$ cat src/rtl/led_bar_pattern_gen.sv
// led_bar_pattern_gen: WIDTH-bit LED bar pattern generator driven by a
// prescaled step tick. Patterns: count up, count down, ping-pong scan, blink.
// Run/pause, single-step and a 4-level speed divider.
// Build option: define LEDOUT_ACTIVE_LOW_EN for common-anode bars
// (LEDOUT = ~pattern, all LEDs off in reset).
module led_bar_pattern_gen #(
    parameter int WIDTH    = 10,
    parameter int PRESCALE = 3000000,
    parameter int PS_W     = 25
) (
    input  logic             CLK,
    input  logic             RSTn,
    input  logic [1:0]       MODE,
    input  logic             RUN,
    input  logic             STEP,
    input  logic [1:0]       SPEED,
    output logic [WIDTH-1:0] LEDOUT,
    output logic             STEP_EV
);

    typedef enum logic {LEFT = 1'b0, RIGHT = 1'b1} dir_t;

    localparam logic [1:0]       M_UP   = 2'b00;
    localparam logic [1:0]       M_DOWN = 2'b01;
    localparam logic [1:0]       M_SCAN = 2'b10;
    localparam logic [PS_W-1:0]  PS_MAX = PS_W'(PRESCALE);
    localparam logic [PS_W-1:0]  PS_ONE = PS_W'(1);
    localparam logic [WIDTH-1:0] ZERO   = '0;
    localparam logic [WIDTH-1:0] ONES   = '1;
    localparam logic [WIDTH-1:0] BIT0   = WIDTH'(1);

    logic [PS_W-1:0]  prescaler;
    logic [2:0]       subdiv;
    logic [WIDTH-1:0] pattern;
    dir_t             scan_dir;
    logic [1:0]       mode_q;

    logic             base_tick, adv_run, adv, mode_chg, one_hot, go_left;
    logic [2:0]       sub_lim;
    logic [WIDTH-1:0] pat_init, pat_next;
    dir_t             dir_next;

    // Tick generation, speed limit, advance qualification
    always_comb begin
        case (SPEED)
            2'd0:    sub_lim = 3'd0;
            2'd1:    sub_lim = 3'd1;
            2'd2:    sub_lim = 3'd3;
            default: sub_lim = 3'd7;
        endcase
        base_tick = RUN && (prescaler == PS_MAX);
        adv_run   = base_tick && (subdiv == sub_lim);
        adv       = (RUN && adv_run) || (!RUN && STEP);
        mode_chg  = (MODE != mode_q);
    end

    // Next pattern for the current mode, and reload value for a new mode
    always_comb begin
        pat_init = ZERO;
        case (MODE)
            M_DOWN:  pat_init = ONES;
            M_SCAN:  pat_init = BIT0;
            default: pat_init = ZERO;
        endcase

        one_hot  = (pattern != ZERO) && ((pattern & (pattern - BIT0)) == ZERO);
        // Head left unless already at the top; bit0 always bounces left
        go_left  = ((scan_dir == LEFT) && !pattern[WIDTH-1]) || pattern[0];
        pat_next = pattern;
        dir_next = scan_dir;
        case (mode_q)
            M_UP:   pat_next = pattern + BIT0;
            M_DOWN: pat_next = pattern - BIT0;
            M_SCAN: begin
                if (!one_hot) begin
                    pat_next = BIT0;
                    dir_next = LEFT;
                end else if (go_left) begin
                    pat_next = pattern << 1;
                    dir_next = pattern[WIDTH-2] ? RIGHT : LEFT;
                end else begin
                    pat_next = pattern >> 1;
                    dir_next = pattern[1] ? LEFT : RIGHT;
                end
            end
            default: pat_next = (pattern == ZERO) ? ONES : ZERO;
        endcase
    end

    // Prescaler, speed divider, scan FSM and pattern register
    always_ff @(posedge CLK or negedge RSTn) begin
        if (!RSTn) begin
            prescaler <= '0;
            subdiv    <= '0;
            pattern   <= ZERO;
            scan_dir  <= LEFT;
            mode_q    <= M_UP;
            STEP_EV   <= 1'b0;
        end else begin
            mode_q  <= MODE;
            STEP_EV <= 1'b0;
            if (mode_chg) begin
                // New mode restarts from its seed; a coincident advance is dropped
                pattern   <= pat_init;
                scan_dir  <= LEFT;
                prescaler <= '0;
                subdiv    <= '0;
            end else begin
                if (!RUN || base_tick)
                    prescaler <= '0;
                else
                    prescaler <= prescaler + PS_ONE;

                // Reaching or overshooting the limit clears; only an exact hit advances
                if (!RUN)
                    subdiv <= '0;
                else if (base_tick)
                    subdiv <= (subdiv >= sub_lim) ? 3'd0 : subdiv + 3'd1;

                if (adv) begin
                    pattern  <= pat_next;
                    scan_dir <= dir_next;
                    STEP_EV  <= 1'b1;
                end
            end
        end
    end

`ifdef LEDOUT_ACTIVE_LOW_EN
    assign LEDOUT = ~pattern;
`else
    assign LEDOUT = pattern;
`endif

endmodule

$ cat config.mk
export PLATFORM = asap7
export DESIGN_NAME = led_bar_pattern_gen
export DESIGN_NICKNAME = d
export VERILOG_FILES = /design/src/rtl/led_bar_pattern_gen.sv
export SDC_FILE = /design/constraint.sdc
export NUM_CORES = 1
export LEC_CHECK = 0
export ABC_AREA = 1
export ABC_CLOCK_PERIOD_IN_PS = 190
export BUFFER_PORTS_ARGS = -buffer_cell BUFx2_ASAP7_75t_R
export CAP_MARGIN = 20
export CORE_ASPECT_RATIO = 1.2
export CORE_MARGIN = 1
export CORE_UTILIZATION = 56
export CORNER = BC
export DETAILED_ROUTE_END_ITERATION = 8
export PLACE_DENSITY = 0.79
export SYNTH_ARGS = -nofsm -noshare
export SYNTH_HDL_FRONTEND = slang
export SYNTH_SLANG_ARGS = --single-unit
$ cat constraint.sdc
# times in ps, capacitances in fF
create_clock -name CLK -period 190 [get_ports CLK]
set_input_delay 19 -clock CLK [delete_from_list [all_inputs] [get_ports CLK]]
set_output_delay 19 -clock CLK [all_outputs]
set_load 0.5 [all_outputs]
==> key figures, run 1 <==
Run status
  – Outcome: complete, but fails checks
  – Failing checks: negative setup slack

Die
  – Core footprint: 84.2 um^2
  – Row Count: 37
  – Die Width: between 10 and 15 um
  – IO Count: 19
  – Die Y: between 10 and 15 um
  – Initial Util: 0.576
  – Die area: 128 um^2

Synthesis
  – Synth top area share: 0.329
  – Post-Synthesis Cells: between 300 and 400
  – Ys Warns: 1
  – Library cells used by synthesis: 32
  – Synth Cell Area: slightly below 50 um^2
  – Sequential cell area fraction in the yosys report: 0.329
  – Mapped Avg Cell Area: between 0.1 and 0.15 um^2
  – Area leader, netlist: DFFASRHQNx1
  – Synth top area cells: DFFASRHQNx1, NAND2x1, OAI21x1
  – #FFs+latches synth: 42

Drt
  – Remaining antenna violation count after routing: 0
  – DR WL/cell: roughly 1.6 um
  – Routed wl M4: ~65 um
  – Via/cell ratio: 6.07
  – DR vias: between 3000 and 4000
  – Drt total wl: 1010 um
  – Drt drc: 0
  – M2 wire length: 307 um
  – DRT iter0 DRCs: 67
  – M3 wire length: between 600 and 700 um
  – Uppermost layer routed: M5
  – Pre-antenna DRT Iters: 3

Power
  – Worst VDD drop: ~4.1 mV
  – Final Power: 0.837 mW
  – PD cells: approximately 13000 nW/um^2
  – LEAKAGE: ~40 nW

Critical path
  – Critical path class: reg2reg
  – Critical Path Source Type: flip-flop
  – Critical Path RT: between 200 and 250 ps
  – Worst path cell trace: BUFx3 > NAND2x2 > OR4x1 > NOR2x1 > NAND2x2 > OAI21x1 > BUFx6f > OAI21x1 > BUFx3 > NOR2x1 > AOI21x1
  – Crit path DAT: about 250 ps
  – Critical path origin: prescaler[0]$_DFF_PN0_
  – Reg2reg start: prescaler[0]$_DFF_PN0_
  – Crit path max-delay family: simple AND/OR/NAND/NOR gates
  – Critical path fanouts, max: 4
  – Crit-path slowest cell: DFFASRHQNx1
  – WP buf/inv: 3
  – Critical Path End Type: flip-flop
  – Slowest stage delay, CP: about 47 ps

Timing
  – Hold Slack: about 3.4 ps
  – RSZ-0062 raised after global routing: yes
  – Fin Clk Skew: 2.84 ps
  – Final worst slack: -26.5 ps
  – Final Setup Violations: 38
  – Slew Viols, Final: 0
  – Setup total negative slack: -722 ps
  – Final Hold Fails: 0
  – Rel. slew slack: 0.560
  – Slew @ Worst Pin: between 100 and 150 ps
  – Crit path time final: 216 ps
  – Highest Clock Rate: between 4 and 5 GHz
  – Period utilization: 1.14

Clock tree
  – Root Buffer: BUFx2
  – Clk Latency, worst-skew pair: 40 ps
  – Reg clk slew, reported paths: 26 ps
  – Worst-case clock buffer depth: 2
  – Num CTS Buffers: 5
  – H-tree levels: 2
  – Clock sinks: 42
  – CTS tree: done

Min path
  – Min-Delay Path Class: in2reg
  – Worst hold start: MODE[0]

Layout
  – FF+latch area: roughly 16 um^2
  – # nets final: 563
  – Multi-input logic area: between 20 and 30 um^2
  – Share of post-route cells with drive strength above 1: 0.384
  – Synthesis-to-finish area growth: 32.1%
  – Util after Layout: 0.761
  – Layout Cells excl Fill: between 600 and 700
  – Finished Cell Area: between 60 and 70 um^2
  – # diodes: 0
  – Fillers: between 400 and 500

GRT
  – Largest net degree at the start of global routing: 43
  – Total grt overflow: 0
  – First-pass GRT wire length: 1680 um
  – Vias in the first global route: ~3800
  – Total GRT Usage: 0.101

Placement
  – Placed cell count: 600
  – RePlAce Congestion: between 0.6 and 0.7
  – Dpl hpwl: ~800 um
  – Place WS: -25.9 ps
  – PortBufs: 18
  – DP Area: a little over 60 um^2

Flow run
  – Maxcap violations: 0
logic make-up after synthesis:
logic type | synth area share
AOI/OAI and AO/OA | 0.220
xor gates and xnor gates | 0.0202
buffers and inverters | 0.0761
DFF | 0.329
other | 0.000903
and+or+nand+nor | 0.354
synthesized netlist by cell type:
cell type    instances
NAND3x1              6
OA21x2              14
BUFx6f               2
NOR2x1              31
AO21x1              23
XNOR2x1              1
OR2x2                4
INVx1               49
XOR2x2               4
AND4x1               4
BUFx5                1
OR2x6                1
TIEHIx1              1
AOI21x1             30
NAND2x2              7
AND2x2              23
INVx3                2
INVx2                5
NAND2x1             53
OR3x1                1
BUFx3                3
NOR2x2               6
DFFASRHQNx1         42
NAND3x2              1
NOR3x1               5
OAI21x1             31
AND3x1              25
XNOR2x2              1
OR4x1                5
BUFx2                6
OA211x2              1
OR5x1                1
where the power goes:
group	switching, mW	internal (mW)	leakage, nW	total [mW]
Sequential	0.0137	0.225	4.36	0.239
Combinational	0.250	0.194	35.0	0.444
Clock	0.105	0.0490	0.304	0.154
Total	0.369	0.468	39.7	0.837
final timing paths:
path | endpoint | slack (ps) | cells after the start
worst min register to register | prescaler[15]$_DFF_PN0_ | 44 | 1
max in group asynchronous | LEDOUT[8]$_DFFE_PN0P_ | 149 | 2
min in group asynchronous | prescaler[21]$_DFF_PN0_ | 12 | 2
worst min-delay path | mode_q[0]$_DFF_PN0_ | 3 | 3
worst max register to register | LEDOUT[0]$_DFFE_PN0P_ | -26 | 11
worst max-delay path | LEDOUT[0]$_DFFE_PN0P_ | -26 | 11
placed cells by master (no fill, tap or decap), drive strengths merged:
cell and count:
AND2 23, AND3 25, AND4 4, AO21 23, AOI21 30, BUF 136, DFFASRHQN 42, INV 56
NAND2 60, NAND3 7, NOR2 38, NOR3 5, OA21 14, OA211 1, OAI21 31, OR2 5
OR3 1, OR4 5, OR5 1, TIEHI 42, XNOR2 2, XOR2 4
per-layer routing:
layer	GRT usage	vias to the layer above
M2	0.178	2100
M6	0	0
M3	0.260	152
M4	0.0180	21
M1	-	1542
M7	0	-
M5	0.0263	0
final cells by class:
type | instances | share of cell area
clock buffers | 7 | 0.00797
inverters | 56 | 0.0410
multi-input cells | 279 | 0.460
flip-flops and latches | 42 | 0.249
well taps | 74 | 0.0337
tie cells | 42 | 0.0287
repair buffers | 129 | 0.180
timing repair:
action,in CTS,in global routing
hold buffers,4,1
pin swaps,31,26
setup buffers,12,6
resized for setup,12,1
gates cloned,2,0
endpoints found under the setup margin,36,35
endpoints found under the hold margin,2,1
state kept, by name (all words and copies together) (netlist names):
name / count
prescaler: 25
LEDOUT: 10
subdiv: 3
mode_q: 2
STEP_EV: 1
scan_dir: 1
worst min-delay path: cells and delay by family:
family,cells,cell delay [ps]
buf+inv,3,39
(Power assumes the default switching activity.)
==> inputs of run 2 (changes only) <==
--- a/config.mk
+++ b/config.mk
@@ -14,6 +14,7 @@
 export CORE_UTILIZATION = 56
 export CORNER = BC
 export DETAILED_ROUTE_END_ITERATION = 8
+export MAX_ROUTING_LAYER = M5
 export PLACE_DENSITY = 0.79
 export SYNTH_ARGS = -nofsm -noshare
 export SYNTH_HDL_FRONTEND = slang
==> key figures, run 2 (synthesis results as in run 1) <==
GRT
  – Total grt overflow: 0
  – Total GRT Usage: 0.126
  – Largest net degree at the start of global routing: between 40 and 50
  – First-pass GRT wire length: around 1600 um
  – Vias in the first global route: approximately 3600

Critical path
  – Slowest stage delay, CP: ~46 ps
  – Critical Path End Type: flip-flop
  – Worst path cell trace: OR2x2 > OR4x1 > NOR2x1 > NAND2x2 > OAI21x1 > NOR2x1 > AND2x2 > AOI21x1
  – Crit path max-delay family: simple AND/OR/NAND/NOR gates
  – Reg2reg start: prescaler[19]$_DFF_PN0_
  – FF-to-FF End: LEDOUT[1]$_DFFE_PN0P_
  – Critical Path RT: 216 ps
  – Crit-path slowest cell: DFFASRHQNx1
  – R2R Setup Slk: -24 ps
  – Critical Path Source Type: flip-flop
  – Critical path fanouts, max: 5
  – Critical path origin: prescaler[19]$_DFF_PN0_
  – Critical path class: reg2reg
  – Crit path DAT: roughly 240 ps
  – Path depth of the worst reg2reg path: 8
  – WP buf/inv: 0
  – CP most frequent cell: NOR2x1
  – CP Capture Point: LEDOUT[1]$_DFFE_PN0P_
  – CP Depth: 8

Timing
  – Crit path time final: around 210 ps
  – Rel. slew slack: 0.564
  – Final Hold Fails: 0
  – Slew @ Worst Pin: 139 ps
  – Fin Clk Skew: 3.73 ps
  – Period utilization: 1.13
  – Final worst slack: -24.3 ps
  – Setup total negative slack: -638 ps
  – Final Setup Violations: 38
  – RSZ-0062 raised after global routing: yes
  – Highest Clock Rate: 4.67 GHz
  – Hold Slack: 0.589 ps
  – Slew Viols, Final: 0

Drt
  – DR WL/cell: approximately 1.6 um
  – Pre-antenna DRT Iters: 3
  – Drt drc: 0
  – M2 wire length: between 300 and 400 um
  – Drt total wl: approximately 960 um
  – M3 wire length: between 500 and 600 um
  – Via/cell ratio: around 6.0
  – DRT iter0 DRCs: 54
  – Routed wl M4: between 50 and 60 um
  – Uppermost layer routed: M5
  – Remaining antenna violation count after routing: 0
  – DR vias: between 3000 and 4000

Run status
  – Failing checks: negative setup slack
  – Outcome: complete, but fails checks

Die
  – IO Count: 19
  – Initial Util: 0.576
  – Die Width: around 10 um
  – Core footprint: approximately 84 um^2
  – Die area: about 130 um^2
  – Die Y: ~12 um
  – Row Count: 37

Power
  – Worst VDD drop: 3.71 mV
  – PD cells: ~13000 nW/um^2
  – LEAKAGE: between 30 and 40 nW

Layout
  – # nets final: about 550
  – Synthesis-to-finish area growth: 30.9%
  – Fillers: 419
  – # diodes: 0
  – Max FFs per register: 25
  – Share of post-route cells with drive strength above 1: 0.372
  – Commonest non-fill, non-tap cell in the layout: BUFx3
  – Largest Register: prescaler
  – Finished Cell Area: between 60 and 70 um^2
  – Commonest non-fill, non-tap cells in the layout: BUFx3, NAND2x1, INVx1
  – Util after Layout: 0.754

Clock tree
  – H-tree levels: 2
  – Clk Latency, worst-skew pair: between 30 and 40 ps
  – Reg clk slew, reported paths: about 25 ps
  – Worst-case clock buffer depth: 2
  – CTS tree: done
  – Num CTS Buffers: 5
  – Root Buffer: BUFx2
  – Clock sinks: between 40 and 50

Min path
  – Min-Delay Path Class: in2async

Placement
  – Place WS: -27.9 ps
  – RePlAce Congestion: ~0.7
  – Dpl hpwl: approximately 780 um
  – PortBufs: 18
  – DP Area: approximately 60 um^2

Flow run
  – Maxcap violations: 0
## run 2: cell types whose count changed in the layout (fill, tap and decap cells not counted), sizes merged
cell and delta:
BUF -10
## run 2: final cells by class
cell class	instances	area, um^2	share of cell area
multi-input combinational	279	29.5	0.466
sequential	42	15.9	0.251
timing repair buffer	120	10.8	0.171
inverter	56	2.61	0.0411
tap	74	2.16	0.0340
tie	42	1.84	0.0290
clock buffer	6	0.539	0.00851
## run 2: worst min path at each step
stage / from / cells past startpoint / endpoint / slack, ps
2_1_floorplan: RSTn / 0 / LEDOUT[0]$_DFFE_PN0P_ / 2
3_3_place_gp: MODE[0] / 1 / mode_q[0]$_DFF_PN0_ / 24
3_5_place_dp: MODE[0] / 1 / mode_q[0]$_DFF_PN0_ / 24
4_1_cts: MODE[0] / 3 / mode_q[0]$_DFF_PN0_ / 3
5_1_grt: RSTn / 1 / prescaler[23]$_DFF_PN0_ / 1
6_report: RSTn / 1 / prescaler[21]$_DFF_PN0_ / 0.6
## run 2: through the flow
step                      instances  total power, mW
after floorplan                 430            0.549
after global placement          600            0.671
after detailed placement        600            0.675
after CTS                       618            0.841
after global routing            619            0.872
final                           619            0.841
## run 2: metal layers
metal  track usage  vias to the layer above
M7               -                        -
M6               -                        0
M5          0.0312                        0
M4          0.0145                       23
M3           0.236                      135
M2           0.181                     2034
M1               -                     1523
## run 2: worst register-to-register path: stages (launching register included)
cell and delay (ps):
DFFASRHQNx1 46, OR2x2 21, OR4x1 29, NOR2x1 13
NAND2x2 11, OAI21x1 27, NOR2x1 25, AND2x2 21
AOI21x1 9
## run 2: timing repair
action | in CTS | in global routing
setup buffers | 7 | 2
hold endpoints to repair | 2 | 0
cloned | 2 | 0
pin swaps | 29 | 6
setup endpoints to repair | 37 | 38
resized for setup | 14 | 2
hold buffers | 4 | 0
## run 2: power by group
part	internal (mW)	switching, mW
Sequential	0.225	0.0138
Combinational	0.192	0.250
Clock	0.0594	0.101
Total	0.477	0.365
==> inputs of run 3 (changes only) <==
--- a/config.mk
+++ b/config.mk
@@ -11,11 +11,10 @@
 export CAP_MARGIN = 20
 export CORE_ASPECT_RATIO = 1.2
 export CORE_MARGIN = 1
-export CORE_UTILIZATION = 56
+export CORE_UTILIZATION = 36
 export CORNER = BC
 export DETAILED_ROUTE_END_ITERATION = 8
 export MAX_ROUTING_LAYER = M5
-export PLACE_DENSITY = 0.79
 export SYNTH_ARGS = -nofsm -noshare
 export SYNTH_HDL_FRONTEND = slang
 export SYNTH_SLANG_ARGS = --single-unit
==> key figures, run 3 (synthesis results as in run 1) <==
Timing
  – Period utilization: 1.10
  – Setup total negative slack: -518 ps
  – Slew @ Worst Pin: 139 ps
  – Final worst slack: -18.8 ps
  – Slew Viols, Final: 0
  – Crit path time final: 209 ps
  – Final Hold Fails: 0
  – Hold Slack: approximately 2.1 ps
  – Final Setup Violations: 38
  – Fin Clk Skew: around 3 ps
  – Rel. slew slack: 0.566
  – RSZ-0062 raised after global routing: yes
  – Highest Clock Rate: about 4.8 GHz

Layout
  – Largest Register: prescaler
  – # nets final: 552
  – Multi-input logic area: around 30 um^2
  – Max FFs per register: 25
  – Share of post-route cells with drive strength above 1: 0.372
  – Commonest non-fill, non-tap cells in the layout: BUFx3, NAND2x1, INVx1
  – Commonest non-fill, non-tap cell in the layout: BUFx3
  – # diodes: 0
  – Synthesis-to-finish area growth: 32.3%
  – Fillers: 681
  – FF+latch area: around 16 um^2

Drt
  – DR WL/cell: around 1.5 um
  – DR vias: 3616
  – DRT iter0 DRCs: 30
  – Pre-antenna DRT Iters: 3
  – Via/cell ratio: ~5.7
  – Drt drc: 0
  – Drt total wl: between 900 and 1000 um
  – Remaining antenna violation count after routing: 0

Critical path
  – FF-to-FF End: LEDOUT[9]$_DFFE_PN0P_
  – R2R Setup Slk: -19 ps
  – Path depth of the worst reg2reg path: 8
  – Critical Path Source Type: flip-flop
  – Critical path class: reg2reg
  – Critical Path End Type: flip-flop
  – Reg2reg start: prescaler[19]$_DFF_PN0_
  – Critical Path RT: approximately 220 ps
  – Critical path fanouts, max: 5
  – Crit path DAT: 237 ps

Clock tree
  – Clock sinks: 42
  – CTS tree: done
  – Worst-case clock buffer depth: 2
  – H-tree levels: 2
  – Reg clk slew, reported paths: about 18 ps
  – Clk Latency, worst-skew pair: ~42 ps
  – Num CTS Buffers: 5
  – Root Buffer: BUFx4

Flow run
  – Maxcap violations: 0

Power
  – Seq pwr share: 0.278
  – Clk pwr share: 0.219
  – LEAKAGE: roughly 40 nW
  – Comb power frac: 0.503
  – PD cells: 13500 nW/um^2
  – Sw Pwr: 0.363 mW
  – Switching share of power: 0.418
  – Int Pwr: just over 0.5 mW
  – Worst VDD drop: about 5.3 mV

Die
  – Die Width: 12.6 um
  – Initial Util: 0.370
  – Row Count: 46
  – Core footprint: ~130 um^2
  – Die Y: around 15 um
  – IO Count: 19
  – Die area: ~190 um^2

Placement
  – Dpl hpwl: about 770 um
  – RePlAce Congestion: ~0.55
  – PortBufs: 18

Run status
  – Failing checks: negative setup slack
  – Outcome: complete, but fails checks

GRT
  – First-pass GRT wire length: ~1600 um
  – Total grt overflow: 0
  – Total GRT Usage: 0.0844
  – Largest net degree at the start of global routing: 43
  – Vias in the first global route: about 3500

Min path
  – WHS Path Cells: 3
  – Worst hold start: RUN
  – Min-Delay Path Class: in2reg
  – Hold path endpoint: prescaler[0]$_DFF_PN0_
==> run 3: cell types whose count changed in the layout (fill, tap and decap cells not counted), sizes merged <==
cell	previous run	this run
BUF	126	124
==> run 3: worst max path at each step <==
| stage | startpoint | to | slack [ps] | cells after the start |
|---|---|---|---|---|
| after floorplan | prescaler[0]$_DFF_PN0_ | prescaler[12]$_DFF_PN0_ | -25 | 11 |
| after global routing | prescaler[0]$_DFF_PN0_ | prescaler[10]$_DFF_PN0_ | -26 | 11 |
| after detailed placement | prescaler[0]$_DFF_PN0_ | LEDOUT[0]$_DFFE_PN0P_ | -26 | 9 |
| final | prescaler[19]$_DFF_PN0_ | LEDOUT[9]$_DFFE_PN0P_ | -19 | 8 |
| after global placement | prescaler[0]$_DFF_PN0_ | LEDOUT[0]$_DFFE_PN0P_ | -25 | 9 |
| after CTS | prescaler[0]$_DFF_PN0_ | LEDOUT[6]$_DFFE_PN0P_ | -21 | 9 |
==> run 3: final cells by class <==
type	instances	area share
timing repair buffer	118	0.168
clock buffer	6	0.0107
tap	92	0.0419
sequential	42	0.248
inverter	56	0.0407
tie	42	0.0287
multi-input combinational	279	0.461
==> run 3: worst max-delay path, stage by stage, from the launching register on <==
cell,delay (ps)
DFFASRHQNx1,45
OR2x2,21
OR4x1,28
NOR2x1,12
NAND2x2,9
OAI21x1,23
NOR2x1,23
AND2x2,22
AOI21x1,9
==> run 3: metal layers <==
metal	global-route usage	part of all wire	vias up	wire (um)
M2	0.129	0.36	1986	341
M1	-	-	1520	-
M6	-	0	0	0
M4	0.0112	0.041	13	39
M7	-	0	-	0
M5	0.0143	0.017	0	16
M3	0.155	0.58	97	542
==> run 3: timing repair <==
action,4_1_cts,5_1_grt
hold buffers,4,0
pin swaps,39,23
setup buffers,13,3
resized for setup,14,3
gates cloned,2,0
setup endpoints to repair,36,38
endpoints found under the hold margin,2,0
==> run 3: per-stage QoR <==
step / std cells / power [mW] / cell area, um^2 / setup WS (ps) / utilization
3_3_place_gp: 607 / 0.664 / 60.6 / -25.1 / 0.464
3_5_place_dp: 607 / 0.666 / 60.6 / -26.0 / 0.464
4_1_cts: 632 / 0.868 / 63.7 / -20.7 / 0.487
5_1_grt: 635 / 0.901 / 64.1 / -26.1 / 0.490
6_report: 635 / 0.867 / 64.1 / -18.8 / 0.490
2_1_floorplan: 430 / 0.549 / 50.6 / -24.9 / -
==> run 3: power groups by stage <==
stage | logic [mW] | clock network, mW | registers, mW
after floorplan | 0.304 | 0 | 0.246
after global placement | 0.417 | 0 | 0.248
after detailed placement | 0.417 | 0 | 0.248
after CTS | 0.433 | 0.194 | 0.242
after global routing | 0.457 | 0.201 | 0.243
final | 0.436 | 0.190 | 0.241
